===== src/rtl/breakout_pkg.sv =====
// Shared game-state encodings and VGA pixel bundle for the breakout
// screen path.
package breakout_pkg;

    typedef enum logic [1:0] {
        ST_MENU = 2'd0,
        ST_PLAY = 2'd1,
        ST_OVER = 2'd2
    } state_t;

    localparam int SCREEN_W = 640;
    localparam int SCREEN_H = 480;

    typedef struct packed {
        logic       hs;
        logic       vs;
        logic [3:0] r;
        logic [3:0] g;
        logic [3:0] b;
    } vga_t;

    localparam vga_t VGA_IDLE = '{
        hs: 1'b1, vs: 1'b1, r: 4'd0, g: 4'd0, b: 4'd0
    };

endpackage


===== src/rtl/screen_select_if.sv =====
// Screen-source inputs (menu/play/game_over) and board VGA outputs
// of the screen mux.
interface screen_select_if;

    logic       M_HS, M_VS;
    logic [3:0] M_R, M_G, M_B;
    logic       P_HS, P_VS;
    logic [3:0] P_R, P_G, P_B;
    logic       G_HS, G_VS;
    logic [3:0] G_R, G_G, G_B;
    logic       VGA_HS, VGA_VS;
    logic [3:0] VGA_R, VGA_G, VGA_B;

    modport master (
        output M_HS, M_VS, M_R, M_G, M_B,
        output P_HS, P_VS, P_R, P_G, P_B,
        output G_HS, G_VS, G_R, G_G, G_B,
        input  VGA_HS, VGA_VS, VGA_R, VGA_G, VGA_B
    );

    modport slave (
        input  M_HS, M_VS, M_R, M_G, M_B,
        input  P_HS, P_VS, P_R, P_G, P_B,
        input  G_HS, G_VS, G_R, G_G, G_B,
        output VGA_HS, VGA_VS, VGA_R, VGA_G, VGA_B
    );

endinterface


===== src/rtl/screen_select_debounce.sv =====
// Start-button path: 2-flop synchroniser, stability counter and
// single-cycle pulse on an accepted press.
module button_debounce #(
    parameter int DEBOUNCE_CYC = 1_000_000
) (
    input  logic CLK,
    input  logic RST,
    input  logic btn,
    output logic rise
);

    localparam int CW = $clog2(DEBOUNCE_CYC + 1);
    localparam logic [CW-1:0] CNT_LAST = CW'(DEBOUNCE_CYC - 1);

    logic          s1, s2, level;
    logic [CW-1:0] cnt;

    // cnt holds how many consecutive samples have disagreed with level
    always_ff @(posedge CLK or posedge RST) begin
        if (RST) begin
            s1    <= 1'b0;
            s2    <= 1'b0;
            level <= 1'b0;
            cnt   <= '0;
            rise  <= 1'b0;
        end else begin
            s1   <= btn;
            s2   <= s1;
            rise <= 1'b0;
            if (s2 == level) begin
                cnt <= '0;
            end else if (cnt == CNT_LAST) begin
                level <= s2;
                cnt   <= '0;
                rise  <= s2;
            end else begin
                cnt <= cnt + CW'(1);
            end
        end
    end

endmodule


===== src/rtl/screen_select.sv =====
// Game-state FSM and tear-free VGA source mux for breakout.
// Define SCREEN_BLANK_EN to black out RGB for a few frames after a switch.
module screen_select
    import breakout_pkg::*;
#(
    parameter int CLK_HZ       = 100_000_000,
    parameter int DEBOUNCE_CYC = 1_000_000,
    parameter int OVER_SECONDS = 5,
    parameter int BLANK_FRAMES = 2
) (
    input  logic       CLK,
    input  logic       RST,
    input  logic       BTN_START,
    input  logic       I_LOST,
    input  logic       I_WON,
    screen_select_if.slave vga,
    output logic [1:0] O_STATE,
    output logic       O_PLAY_RST
);

    localparam int TW = $clog2(CLK_HZ);
    localparam int SW = $clog2(OVER_SECONDS + 1);
    localparam logic [TW-1:0] TICK_LAST = TW'(CLK_HZ - 1);
    localparam logic [SW-1:0] SEC_LAST  = SW'(OVER_SECONDS - 1);

    state_t        state_q, state_d;
    logic          play_rst_q, play_rst_d;
    logic          start_p, tick, over_done;
    logic          enter_over, chg;
    logic [TW-1:0] tick_cnt;
    logic [SW-1:0] sec_cnt;
    state_t        sel_q, target_q;
    logic          pending_q, swap, fall, vs_prev, blank;
    logic [2:0]    vs_q;
    vga_t          m_src, p_src, g_src, cur, out_q;

    button_debounce #(
        .DEBOUNCE_CYC(DEBOUNCE_CYC)
    ) u_debounce (
        .CLK  (CLK),
        .RST  (RST),
        .btn  (BTN_START),
        .rise (start_p)
    );

    assign tick      = tick_cnt == TICK_LAST;
    assign over_done = tick && sec_cnt == SEC_LAST;

    always_ff @(posedge CLK or posedge RST) begin
        if (RST) begin
            state_q    <= ST_MENU;
            play_rst_q <= 1'b0;
        end else begin
            state_q    <= state_d;
            play_rst_q <= play_rst_d;
        end
    end

    always_comb begin
        state_d = state_q;
        case (state_q)
            ST_MENU: if (start_p) state_d = ST_PLAY;
            ST_PLAY: if (I_LOST || I_WON) state_d = ST_OVER;
            ST_OVER: if (start_p || over_done) state_d = ST_MENU;
            default: state_d = ST_MENU;
        endcase
    end

    always_comb begin
        play_rst_d = state_q == ST_MENU && start_p;
        enter_over = state_d == ST_OVER && state_q != ST_OVER;
        chg        = state_d != state_q;
        O_STATE    = state_q;
        O_PLAY_RST = play_rst_q;
    end

    always_ff @(posedge CLK or posedge RST) begin
        if (RST) begin
            tick_cnt <= '0;
            sec_cnt  <= '0;
        end else if (enter_over) begin
            tick_cnt <= '0;
            sec_cnt  <= '0;
        end else begin
            tick_cnt <= tick ? '0 : tick_cnt + TW'(1);
            if (state_q == ST_OVER && tick)
                sec_cnt <= sec_cnt + SW'(1);
        end
    end

    assign m_src = {vga.M_HS, vga.M_VS, vga.M_R, vga.M_G, vga.M_B};
    assign p_src = {vga.P_HS, vga.P_VS, vga.P_R, vga.P_G, vga.P_B};
    assign g_src = {vga.G_HS, vga.G_VS, vga.G_R, vga.G_G, vga.G_B};

    always_comb begin
        cur     = m_src;
        vs_prev = vs_q[0];
        case (sel_q)
            ST_PLAY: begin
                cur     = p_src;
                vs_prev = vs_q[1];
            end
            ST_OVER: begin
                cur     = g_src;
                vs_prev = vs_q[2];
            end
            default: ;
        endcase
    end

    assign fall = vs_prev & ~cur.vs;
    assign swap = pending_q && fall && !chg;

    // a new state change always wins over a pending swap (last target wins)
    always_ff @(posedge CLK or posedge RST) begin
        if (RST) begin
            sel_q     <= ST_MENU;
            target_q  <= ST_MENU;
            pending_q <= 1'b0;
            vs_q      <= 3'b111;
        end else begin
            vs_q <= {vga.G_VS, vga.P_VS, vga.M_VS};
            if (chg) begin
                pending_q <= 1'b1;
                target_q  <= state_d;
            end else if (swap) begin
                sel_q     <= target_q;
                pending_q <= 1'b0;
            end
        end
    end

`ifdef SCREEN_BLANK_EN
    localparam int BW = $clog2(BLANK_FRAMES + 1);
    logic [BW-1:0] blank_cnt;

    // the switching edge itself counts as the first blank frame
    always_ff @(posedge CLK or posedge RST) begin
        if (RST)
            blank_cnt <= '0;
        else if (swap)
            blank_cnt <= BW'(BLANK_FRAMES - 1);
        else if (blank_cnt != '0 && fall)
            blank_cnt <= blank_cnt - BW'(1);
    end

    assign blank = blank_cnt != '0;
`else
    logic [31:0] unused_blank_frames;
    assign unused_blank_frames = BLANK_FRAMES;
    assign blank = 1'b0;
`endif

    always_ff @(posedge CLK or posedge RST) begin
        if (RST) begin
            out_q <= VGA_IDLE;
        end else begin
            out_q <= cur;
            if (blank) begin
                out_q.r <= '0;
                out_q.g <= '0;
                out_q.b <= '0;
            end
        end
    end

    assign vga.VGA_HS = out_q.hs;
    assign vga.VGA_VS = out_q.vs;
    assign vga.VGA_R  = out_q.r;
    assign vga.VGA_G  = out_q.g;
    assign vga.VGA_B  = out_q.b;

endmodule

===== src/flat_wrapper.sv =====
// flat-port wrapper written by rule: the top's interface ports become plain ports
module screen_select_flat import breakout_pkg::*;
#(
    parameter int CLK_HZ       = 100_000_000,
    parameter int DEBOUNCE_CYC = 1_000_000,
    parameter int OVER_SECONDS = 5,
    parameter int BLANK_FRAMES = 2
)
  (CLK, RST, BTN_START, I_LOST, I_WON, O_STATE, O_PLAY_RST, vga_M_HS, vga_M_VS, vga_M_R, vga_M_G, vga_M_B, vga_P_HS, vga_P_VS, vga_P_R, vga_P_G, vga_P_B, vga_G_HS, vga_G_VS, vga_G_R, vga_G_G, vga_G_B, vga_VGA_HS, vga_VGA_VS, vga_VGA_R, vga_VGA_G, vga_VGA_B);
  screen_select_if vga_i ();
  input  logic CLK;
  input  logic RST;
  input  logic BTN_START;
  input  logic I_LOST;
  input  logic I_WON;
  output logic [1:0] O_STATE;
  output logic O_PLAY_RST;
  input wire logic [$bits(vga_i.M_HS)-1:0] vga_M_HS;
  input wire logic [$bits(vga_i.M_VS)-1:0] vga_M_VS;
  input wire logic [$bits(vga_i.M_R)-1:0] vga_M_R;
  input wire logic [$bits(vga_i.M_G)-1:0] vga_M_G;
  input wire logic [$bits(vga_i.M_B)-1:0] vga_M_B;
  input wire logic [$bits(vga_i.P_HS)-1:0] vga_P_HS;
  input wire logic [$bits(vga_i.P_VS)-1:0] vga_P_VS;
  input wire logic [$bits(vga_i.P_R)-1:0] vga_P_R;
  input wire logic [$bits(vga_i.P_G)-1:0] vga_P_G;
  input wire logic [$bits(vga_i.P_B)-1:0] vga_P_B;
  input wire logic [$bits(vga_i.G_HS)-1:0] vga_G_HS;
  input wire logic [$bits(vga_i.G_VS)-1:0] vga_G_VS;
  input wire logic [$bits(vga_i.G_R)-1:0] vga_G_R;
  input wire logic [$bits(vga_i.G_G)-1:0] vga_G_G;
  input wire logic [$bits(vga_i.G_B)-1:0] vga_G_B;
  output wire logic [$bits(vga_i.VGA_HS)-1:0] vga_VGA_HS;
  output wire logic [$bits(vga_i.VGA_VS)-1:0] vga_VGA_VS;
  output wire logic [$bits(vga_i.VGA_R)-1:0] vga_VGA_R;
  output wire logic [$bits(vga_i.VGA_G)-1:0] vga_VGA_G;
  output wire logic [$bits(vga_i.VGA_B)-1:0] vga_VGA_B;
  assign vga_i.M_HS = vga_M_HS;
  assign vga_i.M_VS = vga_M_VS;
  assign vga_i.M_R = vga_M_R;
  assign vga_i.M_G = vga_M_G;
  assign vga_i.M_B = vga_M_B;
  assign vga_i.P_HS = vga_P_HS;
  assign vga_i.P_VS = vga_P_VS;
  assign vga_i.P_R = vga_P_R;
  assign vga_i.P_G = vga_P_G;
  assign vga_i.P_B = vga_P_B;
  assign vga_i.G_HS = vga_G_HS;
  assign vga_i.G_VS = vga_G_VS;
  assign vga_i.G_R = vga_G_R;
  assign vga_i.G_G = vga_G_G;
  assign vga_i.G_B = vga_G_B;
  assign vga_VGA_HS = vga_i.VGA_HS;
  assign vga_VGA_VS = vga_i.VGA_VS;
  assign vga_VGA_R = vga_i.VGA_R;
  assign vga_VGA_G = vga_i.VGA_G;
  assign vga_VGA_B = vga_i.VGA_B;
  screen_select #(.CLK_HZ(CLK_HZ), .DEBOUNCE_CYC(DEBOUNCE_CYC), .OVER_SECONDS(OVER_SECONDS), .BLANK_FRAMES(BLANK_FRAMES)) u_core (.CLK(CLK), .RST(RST), .BTN_START(BTN_START), .I_LOST(I_LOST), .I_WON(I_WON), .vga(vga_i), .O_STATE(O_STATE), .O_PLAY_RST(O_PLAY_RST));
endmodule

===== config.mk =====
export PLATFORM = asap7
export DESIGN_NAME = screen_select_flat
export DESIGN_NICKNAME = d
export VERILOG_FILES = /design/src/rtl/breakout_pkg.sv /design/src/rtl/screen_select_if.sv /design/src/rtl/screen_select_debounce.sv /design/src/rtl/screen_select.sv /design/src/flat_wrapper.sv
export SDC_FILE = /design/constraint.sdc
export NUM_CORES = 1
export LEC_CHECK = 0
export ABC_AREA = 1
export BUFFER_PORTS_ARGS = -buffer_cell BUFx2_ASAP7_75t_R
export CAP_MARGIN = 10
export CELL_PAD_IN_SITES_DETAIL_PLACEMENT = 0
export CELL_PAD_IN_SITES_GLOBAL_PLACEMENT = 2
export CORE_MARGIN = 1
export CORE_UTILIZATION = 39
export CORNER = WC
export CTS_CLUSTER_DIAMETER = 40
export DETAILED_ROUTE_END_ITERATION = 7
export PLACE_DENSITY_LB_ADDON = 0.1
export SLEW_MARGIN = 20
export SYNTH_ARGS = -nofsm -noshare
export SYNTH_HDL_FRONTEND = slang
export SYNTH_SLANG_ARGS = --single-unit

===== constraint.sdc =====
# times in ps, capacitances in fF
create_clock -name CLK -period 600 [get_ports CLK]
set_clock_uncertainty 20 [all_clocks]
set_input_delay 60 -clock CLK [delete_from_list [all_inputs] [get_ports CLK]]
set_output_delay 60 -clock CLK [all_outputs]
set_load 1 [all_outputs]

Word level (Yosys, flattened, before mapping)
Index checks and enable logic that the tools add are counted.
- bits in registers: 79
- output and inout port bits: 17
- logic and storage cells: 66
- $add $sub $neg: 3
- equal/unequal tests: 11
- muxes and demuxes: 16
- bitwise operators: 4
- reduce and logical (&&, ||, !) cells: 14
- operators by type and width (kind ; count):
    27-bit 2-to-1 mux ; 2
    20-bit 2-to-1 mux ; 2
    14-bit case mux with 2 select lines ; 1
    27-bit by 1-bit adder with 27-bit output (second input constant) ; 1
    27-bit == test (second input constant) ; 1
    20-bit by 1-bit adder with 20-bit output (second input constant) ; 1
    20-bit == test (second input constant) ; 1
    2-bit == test (second input constant) ; 3
    1-bit logical AND ; 6
    2-bit 2-to-1 mux ; 3
    3-bit 2-to-1 mux ; 2
    2-bit case mux with 3 select lines ; 1
    2-bit by 1-bit == test with 1-bit output (second input constant) ; 2
    1-bit 2-to-1 mux ; 4
    2-bit AND reduction ; 2
    2-bit nonzero test ; 2
    3-bit by 1-bit adder with 3-bit output (second input constant) ; 1
    3-bit == test (second input constant) ; 1
    1-bit NOT ; 3
    2-bit zero test ; 1
    1-bit logical OR ; 2
    2-bit != test ; 1
    2-bit != test (second input constant) ; 1
    1-bit case mux with 2 select lines ; 1
    other kinds (3) ; 3

Logic depth before layout (Yosys ltp)
Gate-level depths: netlist of run 1.
- depth after elaboration: 10
- mapped depth: 10

Modules after synthesis
A second synthesis of run 1 with hierarchy kept.
- cell total of the unflattened synthesis: 485
- area total of the unflattened synthesis: 66.922 sq um
- by module, submodules not included (module ; instances ; cells an instance ; area an instance (sq um) ; seq. area each (sq um)):
    screen_select ; 1 ; 323 ; 44.484 ; 20.849
    button_debounce ; 1 ; 162 ; 22.439 ; 9.098

Least setup slack after synthesis of run 1
OpenSTA, ideal clock, no wires.
- path kind: register -> register
- start point: register u_core.tick_cnt[2]
- end point: register u_core.tick_cnt[21]
- setup time: 33.1 ps
- arrival time: 418.5 ps
- required time: 546.9 ps
- path slack: 128.4 ps
- cell stages (with the launch flop): 11
- clock period less this slack: 471.6 ps
- cell sequence: DFFASRHQNx1 > NOR2x2 > NAND2x2 > NOR2x2 > NAND2x2 > NOR2x2 > NAND2x2 > NOR2x2 > INVx3 > OA21x2 > AND2x4
- cells in the longest elaborated chain, start to end: 8
- RTL lines (what ; line ; source):
    start, declared ; screen_select.sv:30 ; logic [TW-1:0] tick_cnt;
    start signal, assigned ; screen_select.sv:85 ; tick_cnt <= tick ? '0 : tick_cnt + TW'(1);
    27-bit == test ; screen_select.sv:46 ; assign tick = tick_cnt == TICK_LAST;
    1-bit logical AND ; screen_select.sv:47 ; assign over_done = tick && sec_cnt == SEC_LAST;
    1-bit logical OR ; screen_select.sv:64 ; ST_OVER: if (start_p || over_done) state_d = ST_MENU;
    2-bit 2-to-1 mux ; screen_select.sv:64 ;
    2-bit case mux with 3 select lines ; screen_select.sv:61 ; case (state_q)
    2-bit == test ; screen_select.sv:71 ; enter_over = state_d == ST_OVER && state_q != ST_OVER;
    1-bit logical AND ; screen_select.sv:71 ;
    27-bit 2-to-1 mux * ; screen_select.sv:81 ; end else if (enter_over) begin
Mark *: on every way between the ends. The rest lies on a longest branch, timed or not.
A chain may end at the register's enable or synchronous reset.

Worst setup path after layout of run 1
- start point: register u_core.tick_cnt[0]
- end point: register u_core.tick_cnt[21]
Same word-level chain as after synthesis.

==> impl_metrics.py, run 1 <==
metrics = {
    "global_route": {
        "grt_overflow_total": 0,
        "grt_pass1_wl_mm": 1.84,
        "grt_usage_pct": 6.79,
        "grt_max_degree": 51,
        "grt_pass1_vias": 4017,
    },
    "worst_setup_path": {
        "crit_path_max_incr_delay_ps": 111,
        "cp_top_family": "simple AND/OR/NAND/NOR gates",
        "path_max_fanout": 5,
        "crit_buf_inv": 1,
        "critPathMostFrequentCell": "NOR2x2",
        "crit_type": "reg2reg",
        "endpoint_kind": "register",
        "critPathLaunchType": "register",
        "cp_slowest_cell": "DFFASRHQNx1",
        "worstPathCellList": "NOR2x2 -> NAND2x2 -> NOR2x2 -> NAND2x2 -> NOR2x2 -> NAND2x2 -> NOR2x2 -> INVx3 -> OA21x2 -> AND2x4",
        "crit_arrival_ps": 551,
        "critPathRequiredTime_ps": 644,
    },
    "synth": {
        "synthTopCellsByArea": "DFFASRHQNx1 (50%), AND3x1 (7.0%), NAND2x1 (6.4%)",
        "ys_types": 28,
        "synth-xor-area-share_pct": 1.06,
        "syn-instance-count": 424,
        "async_flop_share_pct": 100,
        "synthSimpleGateAreaFrac_pct": 29.9,
        "yosysMostFrequentCell": "DFFASRHQNx1",
        "synth_compound_area_share_pct": 12.6,
        "synth-adder-area-share_pct": 0,
        "yosysSeqAreaShare_pct": 49.7,
        "synth_common_cells": "DFFASRHQNx1 (79), INVx1 (74), AND3x1 (48)",
        "synth.top_cell.area_share_pct": 49.7,
        "synth_area_um2": 60.2,
        "synth-seq-cells": 79,
        "syn_area_per_cell_um2": 0.142,
        "synth_comb_area_leader": "simple AND/OR/NAND/NOR gates",
        "yosysWarningCount": 1,
        "synth_top_cell_by_area": "DFFASRHQNx1",
        "synthFlopType": "DFFASRHQNx1",
    },
    "floorplanning": {
        "fp-row-count": 45,
        "die_x_um": 14.4,
        "die_y_um": 14.4,
        "io_pins": 64,
        "initial_core_util_pct": 40.1,
        "die_area_um2": 208,
        "core_um2": 150,
    },
    "pwr": {
        "internal-power_mw": 0.127,
        "clkPwrFrac_pct": 41.8,
        "vdd_drop_max_mv": 0.776,
        "power-per-cell-area_nw_per_um2": 2330,
        "p_sw_mw": 0.0491,
        "switching_share_pct": 27.8,
        "p_leak_nw": 759,
        "p_comb_share_pct": 11.4,
        "p_seq_share_pct": 46.8,
    },
    "sta": {
        "final.setup.worst_slack_ps": 92.5,
        "maxSlewViolCount": 0,
        "hold_violations": 0,
        "relSlewSlack_pct": 49.4,
        "period_share_pct": 84.6,
        "tightest_slew_ps": 162,
        "setup_tns_ps": 0,
        "setup-violations-final": 0,
        "rsz0062_at_grt": "false",
        "max_freq_mhz": 1970,
        "min_period_ps": 508,
    },
    "clock_tree": {
        "cts.clk_slew.worst_paths_ps": 33,
        "cts-buffers-inserted": 9,
        "clk_latency_ps": 92,
        "clock-sinks": 79,
        "clockRootBuffer": "BUFx4",
        "clock_tree.buffer_depth": 2,
        "htreeDepth": 3,
        "cts_tree": "built",
    },
    "drt": {
        "wl_m3_um": 534,
        "drt_iter0_drc": 78,
        "drcViolationCount": 0,
        "first_pass_iters": 4,
        "postRouteWirelength_mm": 1.11,
        "wire_per_inst_um": 1.57,
        "ant_nets": 0,
        "vias": 4217,
        "vias_per_cell": 5.93,
        "route.top_layer_used": "M5",
        "wl_m4_um": 67,
        "m2_length_um": 456,
    },
    "finish": {
        "fin_nets": 664,
        "drive_above_1_share_pct": 28.5,
        "area_delta_synth_final_pct": 26.0,
        "stdcell_count": 711,
        "insertedDiodeCount": 0,
    },
    "placed_design": {
        "detailedPlace.worstSlack_ps": 93.6,
        "dpl.cell_count": 653,
        "port_buffers": 63,
        "gp_congestion": 0.530,
        "dp_hpwl_um": 810,
    },
    "run_status": {
        "status": "completed",
    },
    "run": {
        "drv_cap": 0,
    },
    "hold_path": {
        "hp-class": "in2reg",
    },
}
## worst register-to-register path: stages, from the launching register on
cell,delay [ps]
DFFASRHQNx1,111
NOR2x2,35
NAND2x2,34
NOR2x2,36
NAND2x2,36
NOR2x2,39
NAND2x2,42
NOR2x2,37
INVx3,27
OA21x2,37
AND2x4,27
## state kept, by name, indices dropped and copies added (netlist names)
register,cells
u_core.tick_cnt,27
u_core.u_debounce.cnt,20
u_core.vga.VGA_B,4
u_core.vga.VGA_G,4
u_core.vga.VGA_R,4
u_core.sec_cnt,3
u_core.vs_q,3
u_core.O_STATE,2
u_core.sel_q,2
u_core.target_q,2
u_core.O_PLAY_RST,1
u_core.pending_q,1
u_core.u_debounce.level,1
u_core.u_debounce.rise,1
u_core.u_debounce.s1,1
u_core.u_debounce.s2,1
u_core.vga.VGA_HS,1
u_core.vga.VGA_VS,1
## through the flow
step                      area [um^2]  util, %  hold WS (ps)  power, mW
after floorplan                  63.7        -          21.1     0.0943
after global placement           70.8     47.1          47.2      0.101
after detailed placement         70.8     47.1          47.2      0.101
after CTS                        75.1     50.0         0.374      0.178
after global routing             75.9     50.5         0.336      0.185
final                            75.9     50.5          6.77      0.177
## path summary, 6_finish.rpt
path	from	to	slack, ps	depth (start not counted)
worst max register to register	u_core.tick_cnt[0]$_DFF_PP0_	u_core.tick_cnt[21]$_DFF_PP0_	92	10
max in group asynchronous	RST	u_core.vga.VGA_B[0]$_DFF_PP0_	397	6
min in group asynchronous	RST	u_core.u_debounce.cnt[17]$_DFF_PP0_	10	4
worst min-delay path	vga_M_VS	u_core.vs_q[0]$_DFF_PP1_	7	3
worst max-delay path	u_core.tick_cnt[0]$_DFF_PP0_	u_core.tick_cnt[21]$_DFF_PP0_	92	10
worst min register to register	u_core.u_debounce.s1$_DFF_PP0_	u_core.u_debounce.s2$_DFF_PP0_	48	1
## placed cells by master, fill, tap and decap left out
master | Yosys | final
BUFx2 | 6 | 111
BUFx8 | 0 | 1
NAND2x2 | 5 | 5
BUFx12f | 0 | 2
OR3x1 | 11 | 11
AOI21x1 | 10 | 10
INVx3 | 1 | 2
NAND3x1 | 5 | 5
NOR3x1 | 3 | 3
AO221x1 | 13 | 13
OA21x2 | 10 | 10
AO32x1 | 1 | 1
AND4x1 | 4 | 4
INVx2 | 4 | 4
AND3x1 | 48 | 48
AND2x2 | 14 | 14
AOI22x1 | 1 | 1
AO21x1 | 21 | 21
OR4x2 | 1 | 1
OAI22x1 | 1 | 1
DFFASRHQNx1 | 79 | 79
NOR2x1 | 40 | 40
OAI21x1 | 11 | 11
AND2x4 | 1 | 1
XNOR2x2 | 2 | 2
TIEHIx1 | 1 | 79
BUFx10 | 0 | 1
NAND2x1 | 44 | 44
BUFx5 | 0 | 1
BUFx4 | 0 | 9
NOR2x2 | 11 | 11
XOR2x2 | 2 | 2
INVx1 | 74 | 73
## kinds of logic after synthesis
family / Yosys count
other: 1
flip-flops: 79
AND/OR/NAND/NOR: 187
AO/OA/AOI/OAI: 68
buffers and inverters: 85
XOR/XNOR: 4
## what timing repair did
action | in CTS | in global routing
hold endpoints to repair | 19 | 18
setup buffers | 0 | 0
hold buffers | 37 | 4
gates resized for setup | 0 | 0
setup endpoints to repair | 0 | 0
## area by class of cell
class,count,area (um^2)
fill,868,74.3
sequential,79,29.9
multi-input combinational,259,26.3
timing repair buffer,110,8.44
inverter,79,3.57
tie,79,3.46
tap,90,2.62
clock buffer,15,1.59
## metal layers
metal	vias to the layer above	GRT usage (%)
M1	1670	-
M2	2331	15.4
M3	164	13.1
M4	52	1.72
M5	0	3.18
M6	0	0
M7	-	0
## power groups by stage
| stage | clock network (mW) | registers, mW | logic, mW |
|---|---|---|---|
| 2_1_floorplan | 0 | 0.0851 | 0.00922 |
| 3_3_place_gp | 0 | 0.0850 | 0.0160 |
| 3_5_place_dp | 0 | 0.0850 | 0.0160 |
| 4_1_cts | 0.0762 | 0.0827 | 0.0191 |
| 5_1_grt | 0.0802 | 0.0827 | 0.0217 |
| 6_report | 0.0738 | 0.0827 | 0.0202 |
No activity file was read; power rests on OpenSTA's default activity.
==> run 2, diff against run 1 <==
Clock period 600 ps to 520 ps, I/O delays scaled along.
==> run 2 against run 1 <==
Net effect: non-clock buffer count is 29 higher; via count up 2.2%; cell area rose by 2.7%; worst setup slack got worse by 63 ps; clock-buffer cell count is 1 lower; final cell count increased by 4.1%; combinational power grew 24%; fmax rose by 3.4%; first-iteration DRC count increased by 33%; global-route usage grew 0.27 points; register-to-register slack got worse by 63 ps; sequential share of layout area down 1.0 points; critical path type unchanged; largest cell class unchanged.
==> impl_metrics.py, run 2 (synthesis results as in run 1) <==
metrics = {
    "global_route": {
        "grt_max_degree": 42,
        "grt_pass1_vias": 4208,
        "grt_pass1_wl_mm": 1.91,
        "grt_overflow_total": 0,
        "grt_usage_pct": 7.06,
    },
    "placed_design": {
        "detailedPlace.worstSlack_ps": 32.9,
        "dp_hpwl_um": 813,
        "port_buffers": 63,
        "gp_congestion": 0.533,
    },
    "floorplanning": {
        "die_y_um": 14.4,
        "core_um2": 150,
        "fp-row-count": 45,
        "die_x_um": 14.4,
        "initial_core_util_pct": 40.1,
        "io_pins": 64,
        "die_area_um2": 208,
    },
    "worst_setup_path": {
        "critPathLaunchType": "register",
        "crit_arrival_ps": 535,
        "cp_slowest_cell": "DFFASRHQNx1",
        "endpoint_kind": "register",
        "worstPathCellList": "NOR2x2 -> NAND2x2 -> NOR2x2 -> NAND2x2 -> NOR2x2 -> NAND2x2 -> NOR2x2 -> INVx3 -> OA21x2 -> AND2x4",
        "path_max_fanout": 5,
        "cp_top_family": "simple AND/OR/NAND/NOR gates",
        "crit_type": "reg2reg",
        "critPathRequiredTime_ps": 564,
        "critPathMostFrequentCell": "NOR2x2",
        "reg2reg_slack_ps": 29,
        "crit_buf_inv": 1,
        "crit_path_max_incr_delay_ps": 110,
    },
    "sta": {
        "maxSlewViolCount": 0,
        "period_share_pct": 94.4,
        "max_freq_mhz": 2040,
        "min_period_ps": 491,
        "tightest_slew_ps": 191,
        "setup_tns_ps": 0,
        "hold_violations": 0,
        "rsz0062_at_grt": "false",
        "relSlewSlack_pct": 40.4,
        "final.setup.worst_slack_ps": 29.1,
        "setup-violations-final": 0,
    },
    "run_status": {
        "status": "completed",
    },
    "run": {
        "drv_cap": 0,
    },
    "finish": {
        "area_delta_synth_final_pct": 29.3,
        "largest_register_ffs": 27,
        "insertedDiodeCount": 0,
        "top_register": "u_core.tick_cnt",
        "layout_commonest_cell": "BUFx2",
        "fillers": 834,
        "drive_above_1_share_pct": 31.7,
        "mostFrequentLayoutCells": "BUFx2 (139), DFFASRHQNx1 (79), TIEHIx1 (79)",
        "largestRegisters": "u_core.tick_cnt: 27 flops, u_core.u_debounce.cnt: 20 flops",
        "fin_nets": 693,
    },
    "pwr": {
        "p_leak_nw": 787,
        "p_seq_share_pct": 43.9,
        "p_sw_mw": 0.0598,
        "vdd_drop_max_mv": 1.06,
        "power.total_mw": 0.217,
        "switching_share_pct": 27.5,
        "p_comb_share_pct": 11.5,
        "internal-power_mw": 0.157,
        "clkPwrFrac_pct": 44.6,
        "power-per-cell-area_nw_per_um2": 2790,
    },
    "drt": {
        "wl_m3_um": 557,
        "drcViolationCount": 0,
        "vias_per_cell": 5.82,
        "first_pass_iters": 4,
        "wl_m4_um": 71,
        "postRouteWirelength_mm": 1.15,
        "wire_per_inst_um": 1.55,
        "ant_nets": 0,
        "m2_length_um": 467,
        "vias": 4309,
        "drt_iter0_drc": 104,
    },
    "clock_tree": {
        "clockRootBuffer": "BUFx4",
        "clk_latency_ps": 93,
        "clock-sinks": 79,
        "cts-buffers-inserted": 9,
        "cts_tree": "built",
        "htreeDepth": 3,
        "cts_setup_buffers": 0,
        "clock_tree.buffer_depth": 2,
        "cts.clk_slew.worst_paths_ps": 36,
    },
    "hold_path": {
        "hp-class": "in2async",
    },
}
==> run 2: cell types whose count changed in the layout (fill, tap and decap cells not counted), sizes merged <==
cell / change
INV: +1
BUF: +28
==> run 2: worst register-to-register path, stage delays in order, from the launching register on <==
cell	delay, ps
DFFASRHQNx1	110
NOR2x2	34
NAND2x2	34
NOR2x2	37
NAND2x2	35
NOR2x2	38
NAND2x2	37
NOR2x2	34
INVx3	23
OA21x2	36
AND2x4	27
==> run 2: power groups by stage <==
stage | registers [mW] | logic [mW] | clock network, mW
finish | 0.0953 | 0.0250 | 0.0969
global route | 0.0953 | 0.0265 | 0.104
CTS | 0.0953 | 0.0249 | 0.0994
detailed placement | 0.0981 | 0.0182 | 0
global placement | 0.0980 | 0.0182 | 0
floorplan | 0.0980 | 0.0106 | 0
==> run 2: path summary, 6_finish.rpt <==
path	cells after the start	end	start
min in group CLK	4	u_core.u_debounce.s1$_DFF_PP0_	BTN_START
max	10	u_core.tick_cnt[21]$_DFF_PP0_	u_core.tick_cnt[0]$_DFF_PP0_
min	3	u_core.u_debounce.cnt[17]$_DFF_PP0_	RST
max reg2reg	10	u_core.tick_cnt[21]$_DFF_PP0_	u_core.tick_cnt[0]$_DFF_PP0_
min reg2reg	1	u_core.u_debounce.s2$_DFF_PP0_	u_core.u_debounce.s1$_DFF_PP0_
max in group asynchronous	4	u_core.vga.VGA_B[1]$_DFF_PP0_	RST
==> run 2: repair_timing <==
action / in CTS / in global routing
hold buffers: 68 / 0
endpoints found under the hold margin: 53 / 0
resized for setup: 0 / 0
setup endpoints to repair: 0 / 0
==> run 2: layout make-up <==
cell class / count / area (um^2) / share of cell area, %
sequential: 79 / 29.9 / 38.4
multi-input combinational: 259 / 26.3 / 33.7
timing repair buffer: 139 / 10.2 / 13.1
inverter: 79 / 3.57 / 4.58
tie: 79 / 3.46 / 4.43
tap: 90 / 2.62 / 3.37
clock buffer: 14 / 1.78 / 2.28
clock inverter: 1 / 0.0875 / 0.112
==> run 2: metal layers <==
metal / global-route usage, % / part of all wire, %
M3: 13.9 / 48
M4: 1.75 / 6.2
M6: 0 / 0
M7: 0 / 0
M5: 3.24 / 4.7
M2: 15.8 / 41
==> run 2: stage by stage <==
stage               cell area [um^2]  hold WS (ps)  instances  util, %
finish                          77.9          3.39        740     51.9
global route                    77.9          1.80        740     51.9
CTS                             77.9          1.62        740     51.9
detailed placement              71.1          39.2        657     47.3
global placement                71.1          39.1        657     47.3
floorplan                       63.7          13.1        502        -
==> run 3, diff against run 2 <==
Settings changed: CORE_UTILIZATION 39 to 35, SYNTH_HIERARCHICAL set to 1, SYNTH_MINIMUM_KEEP_SIZE set to 0.
Clock period 520 ps to 420 ps, I/O delays scaled along.
==> run 3 against run 2 <==
Net effect: the run now ends with negative setup slack unresolved; final cell count is 20% higher; critical path depth grew 1; utilization decreased by 2.8 points; synthesized area rose by 11%; via count grew 15%; combinational power rose by 41%; critical endpoint is now u_core/sel_q[0]$_DFFE_PP0P_; largest cell class is now multi-input combinational cells; critical path type unchanged; clock power up 27%; fmax is 16% higher; non-clock buffer count is 80 higher.
==> impl_metrics.py, run 3 <==
metrics = {
    "run_status": {
        "status": "finished, violations left",
        "violations": "negative setup slack",
    },
    "synth": {
        "synth_compound_area_share_pct": 13.0,
        "syn-instance-count": 485,
        "async_flop_share_pct": 100,
        "yosysWarningCount": 34,
        "synthTopCellsByArea": "DFFASRHQNx1 (45%), NOR2x1 (8.4%), NAND2x1 (7.1%)",
        "yosysMostFrequentCell": "INVx1",
        "synth_comb_area_leader": "simple AND/OR/NAND/NOR gates",
        "synthSimpleGateAreaFrac_pct": 34.4,
        "ys_types": 33,
        "synth_common_cells": "INVx1 (81), DFFASRHQNx1 (79), NOR2x1 (64)",
        "synth-seq-cells": 79,
        "yosysSeqAreaShare_pct": 44.7,
        "syn_area_per_cell_um2": 0.138,
        "synthFlopType": "DFFASRHQNx1",
        "synth-xor-area-share_pct": 0.719,
        "synth_area_um2": 66.9,
        "synth_top_cell_by_area": "DFFASRHQNx1",
        "synth.top_cell.area_share_pct": 44.7,
        "synth-adder-area-share_pct": 0,
    },
    "placed_design": {
        "dp_hpwl_mm": 1.01,
        "dpl.cell_count": 780,
        "port_buffers": 63,
        "gp_congestion": 0.571,
        "placed_cell_area_um2": 82.0,
    },
    "clock_tree": {
        "clock-sinks": 79,
        "clock_tree.buffer_depth": 2,
        "cts_tree": "built",
        "cts.clk_slew.worst_paths_ps": 37,
        "clockRootBuffer": "BUFx4",
        "htreeDepth": 3,
        "clk_latency_ps": 94,
        "cts-buffers-inserted": 9,
    },
    "floorplanning": {
        "fp-row-count": 50,
        "die_x_um": 15.8,
        "core_um2": 186,
        "die_y_um": 15.8,
        "initial_core_util_pct": 36.0,
        "die_area_um2": 250,
        "io_pins": 64,
    },
    "worst_setup_path": {
        "worstReg2RegEnd": "u_core/sel_q[0]$_DFFE_PP0P_",
        "critPathMostFrequentCell": "NAND2x1",
        "crit_path_max_incr_delay_ps": 114,
        "critPathRequiredTime_ps": 464,
        "cp_slowest_cell": "DFFASRHQNx1",
        "crit_type": "reg2reg",
        "crit_arrival_ps": 466,
        "path_max_fanout": 3,
        "reg2reg_slack_ps": -2,
        "cp_top_family": "simple AND/OR/NAND/NOR gates",
        "crit_buf_inv": 2,
        "worst_r2r_path_depth": 11,
        "worstPathCellList": "BUFx3 -> NOR2x1 -> NAND2x1 -> NOR2x1 -> NAND2x1 -> NOR2x2 -> BUFx6f -> AOI21x1 -> OAI21x1 -> OAI21x1 -> NAND2x1",
        "reg2reg_from": "u_core/tick_cnt[13]$_DFF_PP0_",
        "critPathLaunchType": "register",
        "endpoint_kind": "register",
    },
    "pwr": {
        "vdd_drop_max_mv": 1.04,
        "p_leak_nw": 1000,
        "power-per-cell-area_nw_per_um2": 3000,
    },
    "sta": {
        "final.setup.worst_slack_ps": -1.60,
        "setup_tns_ps": -2.47,
        "rsz0062_at_grt": "true",
        "min_period_ps": 422,
        "tightest_slew_ps": 184,
        "maxSlewViolCount": 0,
        "setup-violations-final": 2,
        "relSlewSlack_pct": 42.4,
        "max_freq_mhz": 2370,
        "hold_violations": 0,
        "period_share_pct": 100,
    },
    "finish": {
        "largestRegisters": "u_core/tick_cnt: 27 flops, u_core/u_debounce/cnt: 20 flops",
        "stdcell_count": 887,
        "mostFrequentLayoutCells": "BUFx2 (208), INVx1 (80), DFFASRHQNx1 (79), TIEHIx1 (79), NOR2x1 (64)",
        "fin_nets": 829,
        "multi_input_area_um2": 32.5,
        "insertedDiodeCount": 0,
        "layout_commonest_cell": "BUFx2",
        "final_area_um2": 91.1,
        "seq_area_um2": 29.9,
        "fillers": 1016,
        "top_register": "u_core/tick_cnt",
        "area_delta_synth_final_pct": 36.1,
        "largest_register_ffs": 27,
        "drive_above_1_share_pct": 38.8,
    },
    "drt": {
        "first_pass_iters": 4,
        "vias_per_cell": 5.58,
        "wire_per_inst_um": 1.51,
        "postRouteWirelength_mm": 1.34,
        "drcViolationCount": 0,
        "drt_iter0_drc": 69,
        "ant_nets": 0,
        "vias": 4948,
    },
    "hold_path": {
        "min-delay-start": "vga_P_G[0]",
        "worstHoldEndpoint": "u_core/vga.VGA_G[0]$_DFF_PP0_",
        "hp-class": "in2reg",
        "hold_path_depth": 4,
    },
    "run": {
        "drv_cap": 0,
    },
    "global_route": {
        "grt_max_degree": 36,
        "grt_pass1_vias": 4806,
        "grt.m4_usage_pct": 1.35,
        "grt_use_m2_pct": 14.7,
        "grt_util_m3_pct": 14.0,
        "grt_usage_pct": 6.75,
        "grt_pass1_wl_mm": 2.19,
        "top_usage_layer": "M2",
        "grt_overflow_total": 0,
    },
}
-- run 3: changes by cell type in the layout (fill, tap and decap cells not counted), moves of 5 or more --
| cell | previous run | this run |
|---|---|---|
| OA21x2 | 10 | 17 |
| BUFx2 | 139 | 208 |
| INVx1 | 73 | 80 |
| NAND3x1 | 5 | 10 |
| AO21x1 | 21 | 16 |
| OR3x1 | 11 | 4 |
| BUFx3 | 0 | 6 |
| NOR2x1 | 40 | 64 |
| NAND2x1 | 44 | 52 |
-- run 3: how the worst max path moves through the flow --
stage               slack (ps)  depth (start not counted)                       endpoint                          start
detailed placement          -2                          8  u_core/tick_cnt[22]$_DFF_PP0_   u_core/tick_cnt[7]$_DFF_PP0_
CTS                         -4                         10  u_core/sec_cnt[2]$_DFFE_PP0P_  u_core/tick_cnt[17]$_DFF_PP0_
global route               -20                         11    u_core/sel_q[1]$_DFFE_PP0P_  u_core/tick_cnt[13]$_DFF_PP0_
floorplan                  -11                          8  u_core/tick_cnt[22]$_DFF_PP0_   u_core/tick_cnt[2]$_DFF_PP0_
global placement             3                          8  u_core/tick_cnt[24]$_DFF_PP0_   u_core/tick_cnt[7]$_DFF_PP0_
finish                      -2                         11    u_core/sel_q[0]$_DFFE_PP0P_  u_core/tick_cnt[13]$_DFF_PP0_
-- run 3: timing repair --
item                       4_1_cts  5_1_grt
setup buffers                    4        8
hold buffers                    70       10
pin swaps                        5       17
hold endpoints to repair        77       10
resized for setup                3       11
setup endpoints to repair        8       20
-- run 3: cell families (layout without fill, tap and decap cells) --
| family | count (synthesis) | count (layout) |
|---|---|---|
| AO/OA/AOI/OAI | 76 | 76 |
| AND/OR/NAND/NOR | 228 | 228 |
| other | 2 | 79 |
| XOR/XNOR | 3 | 3 |
| flip-flops | 79 | 79 |
| buffers and inverters | 97 | 322 |
-- run 3: per-stage QoR --
step / utilization (%) / total power, mW / setup WS [ps] / hold slack, ps
2_1_floorplan: - / 0.133 / -11.0 / 3.14
3_3_place_gp: 44.1 / 0.144 / 2.70 / 29.0
3_5_place_dp: 44.1 / 0.144 / -1.74 / 28.9
4_1_cts: 48.1 / 0.276 / -4.07 / 0.194
5_1_grt: 49.0 / 0.284 / -20.0 / 0.233
6_report: 49.0 / 0.274 / -1.60 / 7.40
-- run 3: report_power, final --
part / switching (mW) / internal (mW) / leakage [nW]
sequential: 0.00177 / 0.113 / 164
combinational: 0.0169 / 0.0175 / 801
clock: 0.0609 / 0.0625 / 34.8
total: 0.0795 / 0.193 / 1000
-- run 3: tightest hold or removal path: stages --
cell and delay, ps:
BUFx2 23, AND3x1 22, AO221x1 31, BUFx2 28
-- run 3: per-layer routing --
layer / share of wire [%] / up-vias / wire, um
M7: 0 / - / 0
M2: 40 / 2705 / 532
M6: 0 / 0 / 0
M5: 4.2 / 0 / 57
M3: 51 / 139 / 686
M1: - / 2056 / -
M4: 5.0 / 48 / 67
-- run 3: cell type report --
type                            instances  area share (%)
Tie cell                               79            3.79
Timing Repair Buffer                  219            18.0
Sequential cell                        79            32.9
Inverter                               87            4.34
Clock buffer                           13            1.87
Tap cell                              100            3.20
Multi-Input combinational cell        307            35.7
Clock inverter                          3           0.272
